## config.mk

```make
export PLATFORM = ihp-sg13g2
export DESIGN_NAME = cbx_param_cfg
export DESIGN_NICKNAME = d
export VERILOG_FILES = /design/src/rtl/cbx_cfg_pkg.sv /design/src/rtl/cbx_ipin_mux.sv /design/src/rtl/cbx_param_cfg.sv
export SDC_FILE = /design/constraint.sdc
export NUM_CORES = 1
export LEC_CHECK = 0
export BUFFER_PORTS_ARGS = -buffer_cell sg13g2_buf_2
export CAP_MARGIN = 30
export CELL_PAD_IN_SITES_DETAIL_PLACEMENT = 1
export CELL_PAD_IN_SITES_GLOBAL_PLACEMENT = 1
export CORE_UTILIZATION = 45
export DETAILED_ROUTE_END_ITERATION = 7
export GPL_TIMING_DRIVEN = 0
export PLACE_DENSITY_LB_ADDON = 0.1
export RECOVER_POWER = 100
export SYNTH_ARGS = -nofsm -noshare
export SYNTH_HDL_FRONTEND = slang
export SYNTH_SLANG_ARGS = --single-unit
```

## constraint.sdc

```tcl
create_clock -name prog_clk -period 3.7 [get_ports prog_clk]
set_input_delay 0.185 -clock prog_clk [delete_from_list [all_inputs] [get_ports prog_clk]]
set_output_delay 0.185 -clock prog_clk [all_outputs]
set_load 0.1 [all_outputs]
```

## src/rtl/cbx_cfg_pkg.sv

```systemverilog
// Shared types and helpers for the parametrised X-channel connection block.
// Holds the loader FSM states, the tap map and parameter legality checks.
package cbx_cfg_pkg;

  typedef enum logic [1:0] {
    IDLE,
    COMMIT,
    DONE
  } cfg_state_t;

  // track feeding tap pair k of ipin i
  function automatic int tap_track(
    input int i,
    input int k,
    input int stride,
    input int chan_w
  );
    return (i + k * stride) % chan_w;
  endfunction

  // selector must pair left/right taps and cannot need more than both sides
  function automatic bit mux_size_legal(
    input int mux_size,
    input int chan_w
  );
    return (mux_size >= 2) && (mux_size % 2 == 0)
        && (mux_size <= 2 * chan_w);
  endfunction

endpackage

```

## src/rtl/cbx_ipin_mux.sv

```systemverilog
// One ipin selector: picks one of MUX_SIZE taps, forced low when disabled.
// Select codes at or above MUX_SIZE also give 0.
module cbx_ipin_mux #(
  parameter int MUX_SIZE = 6,
  parameter int SEL_W    = $clog2(MUX_SIZE)
) (
  input  logic [MUX_SIZE-1:0] taps,
  input  logic [SEL_W-1:0]    sel,
  input  logic                en,
  output logic                out
);

  // compare-and-pick keeps indexing inside the tap vector
  always_comb begin
    out = 1'b0;
    if (en) begin
      for (int j = 0; j < MUX_SIZE; j++) begin
        if (sel == SEL_W'(j)) out = taps[j];
      end
    end
  end

endmodule

```

## src/rtl/cbx_param_cfg.sv

```systemverilog
// Parametrised X-channel connection block with handshaked shadow/active loader.
// Optional readback of the active config: define CBX_READBACK_EN.
module cbx_param_cfg
  import cbx_cfg_pkg::*;
#(
  parameter int CHAN_W   = 13,
  parameter int NUM_IPIN = 11,
  parameter int MUX_SIZE = 6,
  parameter int STRIDE   = 6,
  parameter int SEL_W    = $clog2(MUX_SIZE),
  parameter int ADDR_W   = (NUM_IPIN > 1) ? $clog2(NUM_IPIN) : 1
) (
  input  logic                prog_clk,
  input  logic                pReset,
  input  logic [CHAN_W-1:0]   chanx_left_in,
  input  logic [CHAN_W-1:0]   chanx_right_in,
  output logic [CHAN_W-1:0]   chanx_left_out,
  output logic [CHAN_W-1:0]   chanx_right_out,
  output logic [NUM_IPIN-1:0] ipin_out,
  input  logic                cfg_valid,
  output logic                cfg_ready,
  input  logic [ADDR_W-1:0]   cfg_addr,
  input  logic [SEL_W-1:0]    cfg_sel,
  input  logic                cfg_commit,
  output logic                cfg_err,
  output logic                cfg_done
`ifdef CBX_READBACK_EN
  ,
  input  logic [ADDR_W-1:0]   rd_addr,
  output logic [SEL_W-1:0]    rd_sel,
  output logic                rd_vld
`endif
);

  if (!mux_size_legal(MUX_SIZE, CHAN_W)) begin : g_bad_mux
    $error("cbx_param_cfg: MUX_SIZE must be even and <= 2*CHAN_W");
  end

  cfg_state_t state_q, state_d;

  logic [SEL_W-1:0]    sh_sel  [NUM_IPIN];
  logic [SEL_W-1:0]    act_sel [NUM_IPIN];
  logic [NUM_IPIN-1:0] sh_vld;
  logic [NUM_IPIN-1:0] act_vld;
  logic                err_q;
  logic                accept;
  logic                addr_ok;
  logic                sel_ok;
  logic                wr_ok;

  logic [MUX_SIZE-1:0] taps [NUM_IPIN];

  assign chanx_left_out  = chanx_right_in;
  assign chanx_right_out = chanx_left_in;

  assign accept  = cfg_valid & cfg_ready;
  assign addr_ok = {1'b0, cfg_addr} < (ADDR_W+1)'(NUM_IPIN);
  assign sel_ok  = {1'b0, cfg_sel} < (SEL_W+1)'(MUX_SIZE);
  assign wr_ok   = accept & addr_ok & sel_ok;

  assign cfg_err  = err_q;
  assign cfg_done = (state_q == DONE);

  // loader state register
  always_ff @(posedge prog_clk or posedge pReset) begin
    if (pReset) state_q <= IDLE;
    else        state_q <= state_d;
  end

  // next state and handshake ready
  always_comb begin
    state_d   = state_q;
    cfg_ready = 1'b0;
    unique case (state_q)
      IDLE: begin
        cfg_ready = 1'b1;
        if (cfg_commit) state_d = COMMIT;
      end
      COMMIT:  state_d = DONE;
      DONE:    state_d = IDLE;
      default: state_d = IDLE;
    endcase
  end

  // shadow writes; last write to an address wins
  always_ff @(posedge prog_clk or posedge pReset) begin
    if (pReset) begin
      sh_vld <= '0;
      for (int i = 0; i < NUM_IPIN; i++) sh_sel[i] <= '0;
    end else if (wr_ok) begin
      for (int i = 0; i < NUM_IPIN; i++) begin
        if (cfg_addr == ADDR_W'(i)) begin
          sh_sel[i] <= cfg_sel;
          sh_vld[i] <= 1'b1;
        end
      end
    end
  end

  // atomic shadow-to-active copy, all ipins on one edge
  always_ff @(posedge prog_clk or posedge pReset) begin
    if (pReset) begin
      act_vld <= '0;
      for (int i = 0; i < NUM_IPIN; i++) act_sel[i] <= '0;
    end else if (state_q == COMMIT) begin
      act_vld <= sh_vld;
      for (int i = 0; i < NUM_IPIN; i++) act_sel[i] <= sh_sel[i];
    end
  end

  // rejected write reported one cycle later
  always_ff @(posedge prog_clk or posedge pReset) begin
    if (pReset) err_q <= 1'b0;
    else        err_q <= accept & ~(addr_ok & sel_ok);
  end

  for (genvar i = 0; i < NUM_IPIN; i++) begin : g_ipin
    for (genvar k = 0; k < MUX_SIZE / 2; k++) begin : g_tap
      assign taps[i][2*k] =
        chanx_left_in[tap_track(i, k, STRIDE, CHAN_W)];
      assign taps[i][2*k+1] =
        chanx_right_in[tap_track(i, k, STRIDE, CHAN_W)];
    end

    cbx_ipin_mux #(
      .MUX_SIZE (MUX_SIZE),
      .SEL_W    (SEL_W)
    ) u_mux (
      .taps (taps[i]),
      .sel  (act_sel[i]),
      .en   (act_vld[i]),
      .out  (ipin_out[i])
    );
  end

`ifdef CBX_READBACK_EN
  // registered readback; out-of-range address reads 0/0
  always_ff @(posedge prog_clk or posedge pReset) begin
    if (pReset) begin
      rd_sel <= '0;
      rd_vld <= 1'b0;
    end else begin
      rd_sel <= '0;
      rd_vld <= 1'b0;
      for (int i = 0; i < NUM_IPIN; i++) begin
        if (rd_addr == ADDR_W'(i)) begin
          rd_sel <= act_sel[i];
          rd_vld <= act_vld[i];
        end
      end
    end
  end
`endif

endmodule

```

==> metrics.txt, run 1 <==
Post-Synthesis Cells=323; reg2reg setup slack=2.18 ns; Post-Syn Area per Cell=23.6 um2; Via density=6.15; crit path to=ipin_out[6]; power share of the clock group=17.0%; dominant synthesized flop cell=dfrbpq_1; global-route wire length before repair=between 20,000 and 25,000 um; root buf cell=buf_4; sw frac=~26%; gr ovfl total=0; Cell variety after synth=22; layout overhead on the synthesized area=15.8%; wire per inst=33.0 um; post-synthesis instance area=between 0.007 and 0.008 mm2; minimum clock period=roughly 1.6 ns; Final TNS setup=0 ns; Final Core Density=a little over half; core box area=0.0167 mm2; r2r worst-path depth=6; post_cts resized=0; status=complete, but fails checks; largest area contributor in the netlist=dfrbpq_1; Internal Pwr Total=around 2.5 mW; top cells by area, synth=dfrbpq_1 59%, mux2_1 16%, mux4_1 5.5%, buf_1 4.2%, nand3b_1 3.7%; Rel. slew slack=82.8%; Reg clk slew, reported paths=0.04 ns; CP Launch Point=act_sel[12]; max-fanout violation count=1; largest net degree at the start of global routing=17; H-tree depth=4; drt initial violations=around 110; WP data required=3.51 ns; GRT Total Usage=approximately 7.6%; port bufs=76; Comb power frac=25.1%; critical path capture point type=output port; Rows=34; Critical R2R Capture=act_sel[20]; Final Instance Area=0.00881 mm2; drt first pass iters=4; Die Wd=165 um; Num Clock Sinks=91; Psw=between 0.8 and 0.9 mW; Placed Area=0.00847 mm2; failing checks=max-fanout violations; share of cells above drive strength 1=14.6%; FF-to-FF Start=state_q[0]; CTS hold repair buffers=1; Final Hold Fails=0; Worst EP arrival=1.41 ns; YS warnings=1; final RePlAce weighted congestion=0.500; CTS Buf Count=17; Metal2 wire length=7920 um; Metal4 wire len=109 um; Tap Count=0; vias in the first global route=3,084; DRT antenna net count=0; unrepaired setup endpoints after global routing=no; Net Count, Synth=360; Worst-Margin Slew=0.431 ns; top-count cell post-synth=dfrbpq_1; Total Wirelength=14,700 um; leakage=504 nW; Max Clk Rate=628 MHz; post-CTS setup buffer count=0; sequential power share=57.8%; Clock Latency Late Sink=0.34 ns; Metal3 Wirelength=between 6000 and 7000 um; CP startpoint kind=register; fin nets=480; PwrDens=382 mW/mm2; final period utilization=about 43%; Die H=165 um; Hold Slack=0.0232 ns; DRC=0; Final HPWL DP=11,200 um; Yosys top cell area share=58.6%; maximum vdd drop=3680 uV; Seq cells post-synth=about 90; initial antenna violation count=0; final setup fails=0; Max Transition Viols Final=0; DP Worst Slack=2.18 ns; CP max FO=4; clock buffer depth=2; # diodes=0; DR vias=2,744; Starting Density=45.7%; most frequent cells after synthesis=91 x dfrbpq_1, 68 x mux2_1, 44 x buf_1, 22 x nand3b_1, 15 x nor2b_1; Die Area=0.0272 mm2; CP Class=register to output port; Max-Cap Viols=0; sequential element share of the synthesized area=58.6%; Min-Delay Path Class=primary input to register; Top Ports=77; Setup Skew=between 0.004 and 0.005 ns; post-route worst setup slack=2.11 ns; CTS tree=done
## kinds of logic after synthesis
logic type,synth area share [%]
DFF,58.6
muxes,24.1
and+or+nand+nor,9.80
buffers and inverters,4.75
AOI/OAI and AO/OA,2.77
## per-stage QoR
stage          total power, mW  instances
6_report                  3.36        446
5_1_grt                   3.50        446
4_1_cts                   3.41        446
3_5_place_dp              2.83        423
3_3_place_gp              2.81        399
2_1_floorplan             2.63        323
## cells in the final DEF, fill, tap and decap left out, drive strengths merged
cell type / synthesis / layout
nor2: 8 / 8
o21ai: 11 / 11
or2: 10 / 10
a22oi: 1 / 1
nand2: 3 / 3
nand3b: 22 / 22
or3: 1 / 1
nor2b: 15 / 15
mux4: 11 / 11
nor3: 2 / 2
a21oi: 11 / 11
mux2: 77 / 77
and2: 1 / 1
dlygate4sd3: 0 / 1
nand4: 3 / 3
nand2b: 7 / 7
inv: 1 / 6
dfrbpq: 91 / 91
buf: 48 / 165
## sequential cells by signal, summed over array words and instances, names as in the netlist
name,flops
act_sel,33
sh_sel,33
act_vld,11
sh_vld,11
state_q,2
cfg_err,1
## area by class of cell
cell class | instances | area [um2]
Clock buffer | 17 | 392
Sequential cell | 91 | 4460
Fill cell | 1043 | 7850
Inverter | 1 | 5.44
Buffer | 48 | 348
Multi-Input combinational cell | 183 | 2770
Clock inverter | 5 | 27.2
Timing Repair Buffer | 101 | 807
## routing by layer
layer | part of all wire, % | global-route usage, %
Metal2 | 54 | 19.0
Metal3 | 45 | 12.1
Metal4 | 0.74 | 0
Metal5 | 0 | 0
## worst min-delay path by stage
stage          slack (ns)         to  depth (start not counted)       from
2_1_floorplan        0.26  sh_vld[0]                          1  sh_vld[0]
3_3_place_gp         0.27  sh_vld[3]                          1  sh_vld[3]
3_5_place_dp         0.28  sh_vld[3]                          1  sh_vld[3]
4_1_cts              0.01    cfg_err                          3  cfg_valid
5_1_grt             0.004    cfg_err                          3  cfg_valid
6_report             0.02    cfg_err                          3  cfg_valid
## power groups by stage
stage | Sequential, mW | Combinational [mW] | Clock [mW]
finish | 1.94 | 0.845 | 0.573
global route | 1.98 | 0.899 | 0.621
CTS | 1.95 | 0.876 | 0.584
detailed placement | 1.96 | 0.870 | 0
global placement | 1.96 | 0.847 | 0
floorplan | 1.91 | 0.721 | 0
## worst max-delay path: stages (launching register included)
cell and delay (ns):
dfrbpq_1 0.23, mux4_1 0.23, nand3b_1 0.12, o21ai_1 0.07, buf_1 0.09, buf_1 0.34
Power figures use the tool's default switching activity.
==> run 2, diff against run 1 <==
==> constraint.sdc (replaced) <==
create_clock -name prog_clk -period 1.6 [get_ports prog_clk]
set_input_delay 0.08 -clock prog_clk [delete_from_list [all_inputs] [get_ports prog_clk]]
set_output_delay 0.08 -clock prog_clk [all_outputs]
set_load 0.1 [all_outputs]
==> run 2 against run 1 <==
The flow still finishes with violations (max-fanout violations). Sequential share of layout area down 0.45 points. Via count shrank 0.80%. Setup slack lost 2.0 ns. Core utilization grew 0.48 points. Wire length is 0.50% higher. Sequential power is 130% higher. Global-route usage about the same. Clock-buffer cell count did not move. Clock skew about the same. Register-to-register slack worse by 2.1 ns. Non-clock buffer count increased by 4.
==> metrics.txt, run 2 (same netlist as run 1, synthesis figures left out) <==
status=complete, but fails checks; failing checks=max-fanout violations; post-CTS setup buffer count=0; worst path cell trace=nor2_1, nand4_1, nor3_1, mux2_1; top flop regs=act_sel (33), sh_sel (33); Total Wirelength=roughly 15,000 um; gr ovfl total=0; # fillers=1,019; GRT Total Usage=7.64%; drt initial violations=104; # diodes=0; Rel. slew slack=81.8%; vias in the first global route=approximately 3,100; share of cells above drive strength 1=15.1%; cell count after placement=422; critical path capture point type=register; crit-path max cell delay=between 0.4 and 0.5 ns; port bufs=76; Worst-Margin Slew=approximately 0.46 ns; CP max FO=6; core box area=0.0167 mm2; unrepaired setup endpoints after global routing=no; Reg clk slew, reported paths=roughly 0.03 ns; Final TNS setup=0 ns; CP startpoint kind=register; maximum vdd drop=6980 uV; Die H=165 um; Final Hold Fails=0; Hold Slack=0.0976 ns; largest net degree at the start of global routing=17; hold depth=3; r2r worst-path depth=4; Num Clock Sinks=91; drt first pass iters=4; CP Buf/Inv Count=0; Starting Density=a little under half; DR vias=approximately 2,700; Setup Skew=0.00385 ns; Worst EP arrival=1.73 ns; layout overhead on the synthesized area=16.8%; minimum clock period=approximately 1.5 ns; Final HPWL DP=11,400 um; Max Transition Viols Final=0; Rows=34; Final Core Density=53.4%; Die Area=0.0272 mm2; Die Wd=165 um; DP Worst Slack=a little under 0.09 ns; final period utilization=94.6%; CTS Buf Count=17; H-tree depth=4; DRT antenna net count=0; DRC=0; CP Class=register to register; post-route worst setup slack=0.0859 ns; Tap Count=0; fin cells=450; highest-count cells in the layout ignoring fill and taps=108 x buf_1, 91 x dfrbpq_1, 68 x mux2_1; Max Clk Rate=660 MHz; fin nets=484; global-route wire length before repair=22,600 um; Via density=6.05; final RePlAce weighted congestion=approximately 0.50; max-fanout violation count=1; WP data required=~1.8 ns; leakage=505 nW; clock buffer depth=2; Max-Cap Viols=0; final setup fails=0; Clock Latency Late Sink=0.33 ns; root buf cell=buf_4; Min-Delay Path Class=primary input to register; WP depth=4; Top Ports=77; CTS tree=done; CP max stage cell=nor3_1; initial antenna violation count=0; wire per inst=32.9 um; cell family with most CP delay=simple AND/OR/NAND/NOR gates; PwrDens=875 mW/mm2; commonest non-fill, non-tap cell in the layout=buf_1
-- run 2: cell types whose count changed in the layout (fill, tap and decap cells not counted) --
cell / before / now
buf_2: 36 / 39
dlygate4sd3_1: 1 / 6
buf_1: 112 / 108
-- run 2: repair_timing --
item	in CTS	in global routing
hold buffers	6	0
hold endpoints to repair	5	0
setup endpoints to repair	0	6
gates resized for setup	0	1
-- run 2: metrics by stage --
stage	total power [mW]	cell area, um2
after global routing	8.10	8890
final	7.78	8890
after detailed placement	6.55	8470
after floorplan	6.07	7610
after global placement	6.48	8300
after CTS	7.88	8980
-- run 2: final cells by class --
cell class	instances	area [um2]	share of cell area, %
sequential	91	4460	50.2
clock inverter	5	27.2	0.306
inverter	1	5.44	0.0612
buffer	48	350	3.94
timing repair buffer	105	885	9.96
multi-input combinational	183	2770	31.2
clock buffer	17	392	4.41
-- run 2: power breakdown --
part / switching (mW) / internal (mW) / total [mW]
Combinational: 1.06 / 0.905 / 1.97
Sequential: 0.381 / 4.11 / 4.49
Clock: 0.556 / 0.763 / 1.32
-- run 2: worst paths after layout --
path / to / slack (ns) / from
min in group asynchronous: sh_vld[8] / 0.17 / pReset
min: sh_vld[8] / 0.1 / cfg_addr[1]
max in group asynchronous: act_sel[10] / 0.79 / pReset
max reg2reg: sh_sel[19] / 0.09 / state_q[0]
min reg2reg: sh_vld[3] / 0.29 / sh_vld[3]
max: sh_sel[19] / 0.09 / state_q[0]
-- run 2: metal layers --
layer / up-vias / routed length (um) / track usage (%)
Metal5: - / 0 / 0
Metal4: 0 / 211 / 0.169
Metal3: 28 / 6640 / 12.4
Metal2: 1243 / 7950 / 18.6
Metal1: 1451 / - / -
-- run 2: worst reg2reg max path, stage delays in order, from the launching register on --
cell	delay [ns]
dfrbpq_1	0.19
nor2_1	0.22
nand4_1	0.31
nor3_1	0.44
mux2_1	0.25
==> run 3, diff against run 2 <==
--- a/config.mk
+++ b/config.mk
@@ -9,7 +9,8 @@
 export CAP_MARGIN = 30
 export CELL_PAD_IN_SITES_DETAIL_PLACEMENT = 1
 export CELL_PAD_IN_SITES_GLOBAL_PLACEMENT = 1
-export CORE_UTILIZATION = 45
+export CORE_MARGIN = 24
+export CORE_UTILIZATION = 47
 export DETAILED_ROUTE_END_ITERATION = 7
 export GPL_TIMING_DRIVEN = 0
 export PLACE_DENSITY_LB_ADDON = 0.1
@@ -17,3 +18,4 @@
 export SYNTH_ARGS = -nofsm -noshare
 export SYNTH_HDL_FRONTEND = slang
 export SYNTH_SLANG_ARGS = --single-unit
+export TNS_END_PERCENT = 5
==> run 3 against run 2 <==
Highest routed layer is now Metal5. Cell area up 0.10%. Register-to-register slack improved by 0.09 ns. Fmax increased by 5.1%. The run still ends with max-fanout violations unresolved. Total power about the same. Largest cell class unchanged.
==> metrics.txt, run 3 (same netlist as run 1, synthesis figures left out) <==
Num Clock Sinks=just over 90; Max-Cap Viols=0; Critical R2R Capture=act_sel[7]; Via density=6.05; FF-to-FF Start=state_q[0]; critical path capture point type=output port; # diodes=0; Rows=33; WP data required=1.52 ns; top flop regs=act_sel (33), sh_sel (33); Hold Slack=0.0615 ns; CP max FO=4; CP max stage cell=buf_1; Metal4 wire len=between 100 and 150 um; Max Clk Rate=694 MHz; CTS Buf Count=17; Die H=175 um; Starting Density=47.9%; CP Class=register to output port; Worst-Margin Slew=0.443 ns; final setup fails=0; Worst EP arrival=approximately 1.4 ns; reg2reg setup slack=roughly 0.18 ns; status=complete, but fails checks; CTS tree=done; root buf cell=buf_4; Clock Latency Late Sink=0.33 ns; post-CTS setup buffer count=0; most frequent CP cell=buf_1; Die Area=0.0307 mm2; cell count after placement=422; failing checks=max-fanout violations; clock buffer depth=2; crit path to=ipin_out[0]; post-route worst setup slack=0.160 ns; global-route wire length before repair=23,700 um; initial antenna violation count=0; crit-path max cell delay=approximately 0.36 ns; Final TNS setup=0 ns; GRT Total Usage=under 10%; port bufs=76; Die Wd=approximately 180 um; Final Hold Fails=0; share of cells above drive strength 1=15.6%; leakage=458 nW; Top Ports=77; cell family with most CP delay=buffers and inverters; highest-count cells in the layout ignoring fill and taps=107 x buf_1, 91 x dfrbpq_1, 68 x mux2_1; gr ovfl total=0; Total Wirelength=about 15,000 um; layout overhead on the synthesized area=17.0%; H-tree depth=4; DRT antenna net count=0; DP Worst Slack=0.0730 ns; max-fanout violation count=1; DR vias=2,723; commonest non-fill, non-tap cell in the layout=buf_1; Tap Count=0; Rel. slew slack=82.3%; Metal3 Wirelength=between 6000 and 7000 um; WP depth=5; CP startpoint kind=register; r2r worst-path depth=6; Final HPWL DP=12,200 um; fin nets=484; drt first pass iters=4; final period utilization=90.0%; Metal2 wire length=around 8400 um; final RePlAce weighted congestion=0.520; fin cells=450; core box area=0.0159 mm2; Min-Delay Path Class=primary input to register; Max Transition Viols Final=0; DRC=0; unrepaired setup endpoints after global routing=no; CP Launch Point=act_sel[30]; largest net degree at the start of global routing=17; minimum clock period=1.44 ns; drt initial violations=135; Top Metal Used=Metal5; worst path cell trace=mux4_1, nand3b_1, o21ai_1, buf_1, buf_1; maximum vdd drop=around 7600 uV; PwrDens=875 mW/mm2; Reg clk slew, reported paths=0.04 ns; Setup Skew=0.00363 ns; CP Buf/Inv Count=2; wire per inst=34.2 um; vias in the first global route=a little over 3,000
## run 3: worst min-delay path by stage
stage,slack [ns],from,endpoint,cells after the start
after floorplan,0.17,cfg_valid,cfg_err,2
after global placement,0.23,cfg_commit,state_q[0],2
after detailed placement,0.23,cfg_commit,state_q[0],2
after CTS,0.04,cfg_addr[1],sh_vld[8],3
after global routing,0.05,cfg_addr[1],sh_vld[4],3
final,0.06,cfg_addr[1],sh_vld[4],3
## run 3: worst min-delay path, cell delays in order
cell and delay (ns):
buf_2 0.08, nor3_2 0.08, or2_1 0.11
## run 3: layout make-up
type | count | area, um2
clock inverters | 5 | 27.2
flip-flops and latches | 91 | 4460
clock buffers | 17 | 392
inverters | 1 | 5.44
fillers | 953 | 6970
repair buffers | 105 | 887
multi-input cells | 183 | 2780
plain buffers | 48 | 350
## run 3: layer usage
metal / global-route usage, % / vias to the layer above
Metal4: 0 / 4
Metal5: 0 / -
Metal1: - / 1453
Metal3: 11.1 / 17
Metal2: 18.0 / 1249
## run 3: timing repair
item | 4_1_cts | 5_1_grt
endpoints found under the setup margin | 0 | 8
hold buffers | 6 | 0
endpoints found under the hold margin | 5 | 0
resized for setup | 0 | 2
## run 3: where the power goes
group / total (mW) / switching, mW / internal [mW]
Sequential: 4.49 / 0.382 / 4.11
Clock: 1.32 / 0.555 / 0.763
Combinational: 1.98 / 1.07 / 0.905
Total: 7.79 / 2.01 / 5.78
## run 3: stage by stage
stage	utilization, %	instance area, um2	total power [mW]
global placement	52.3	8300	6.48
detailed placement	53.4	8470	6.57
global route	56.1	8900	8.11
CTS	56.6	8980	7.89
finish	56.1	8900	7.79
floorplan	-	7610	6.07
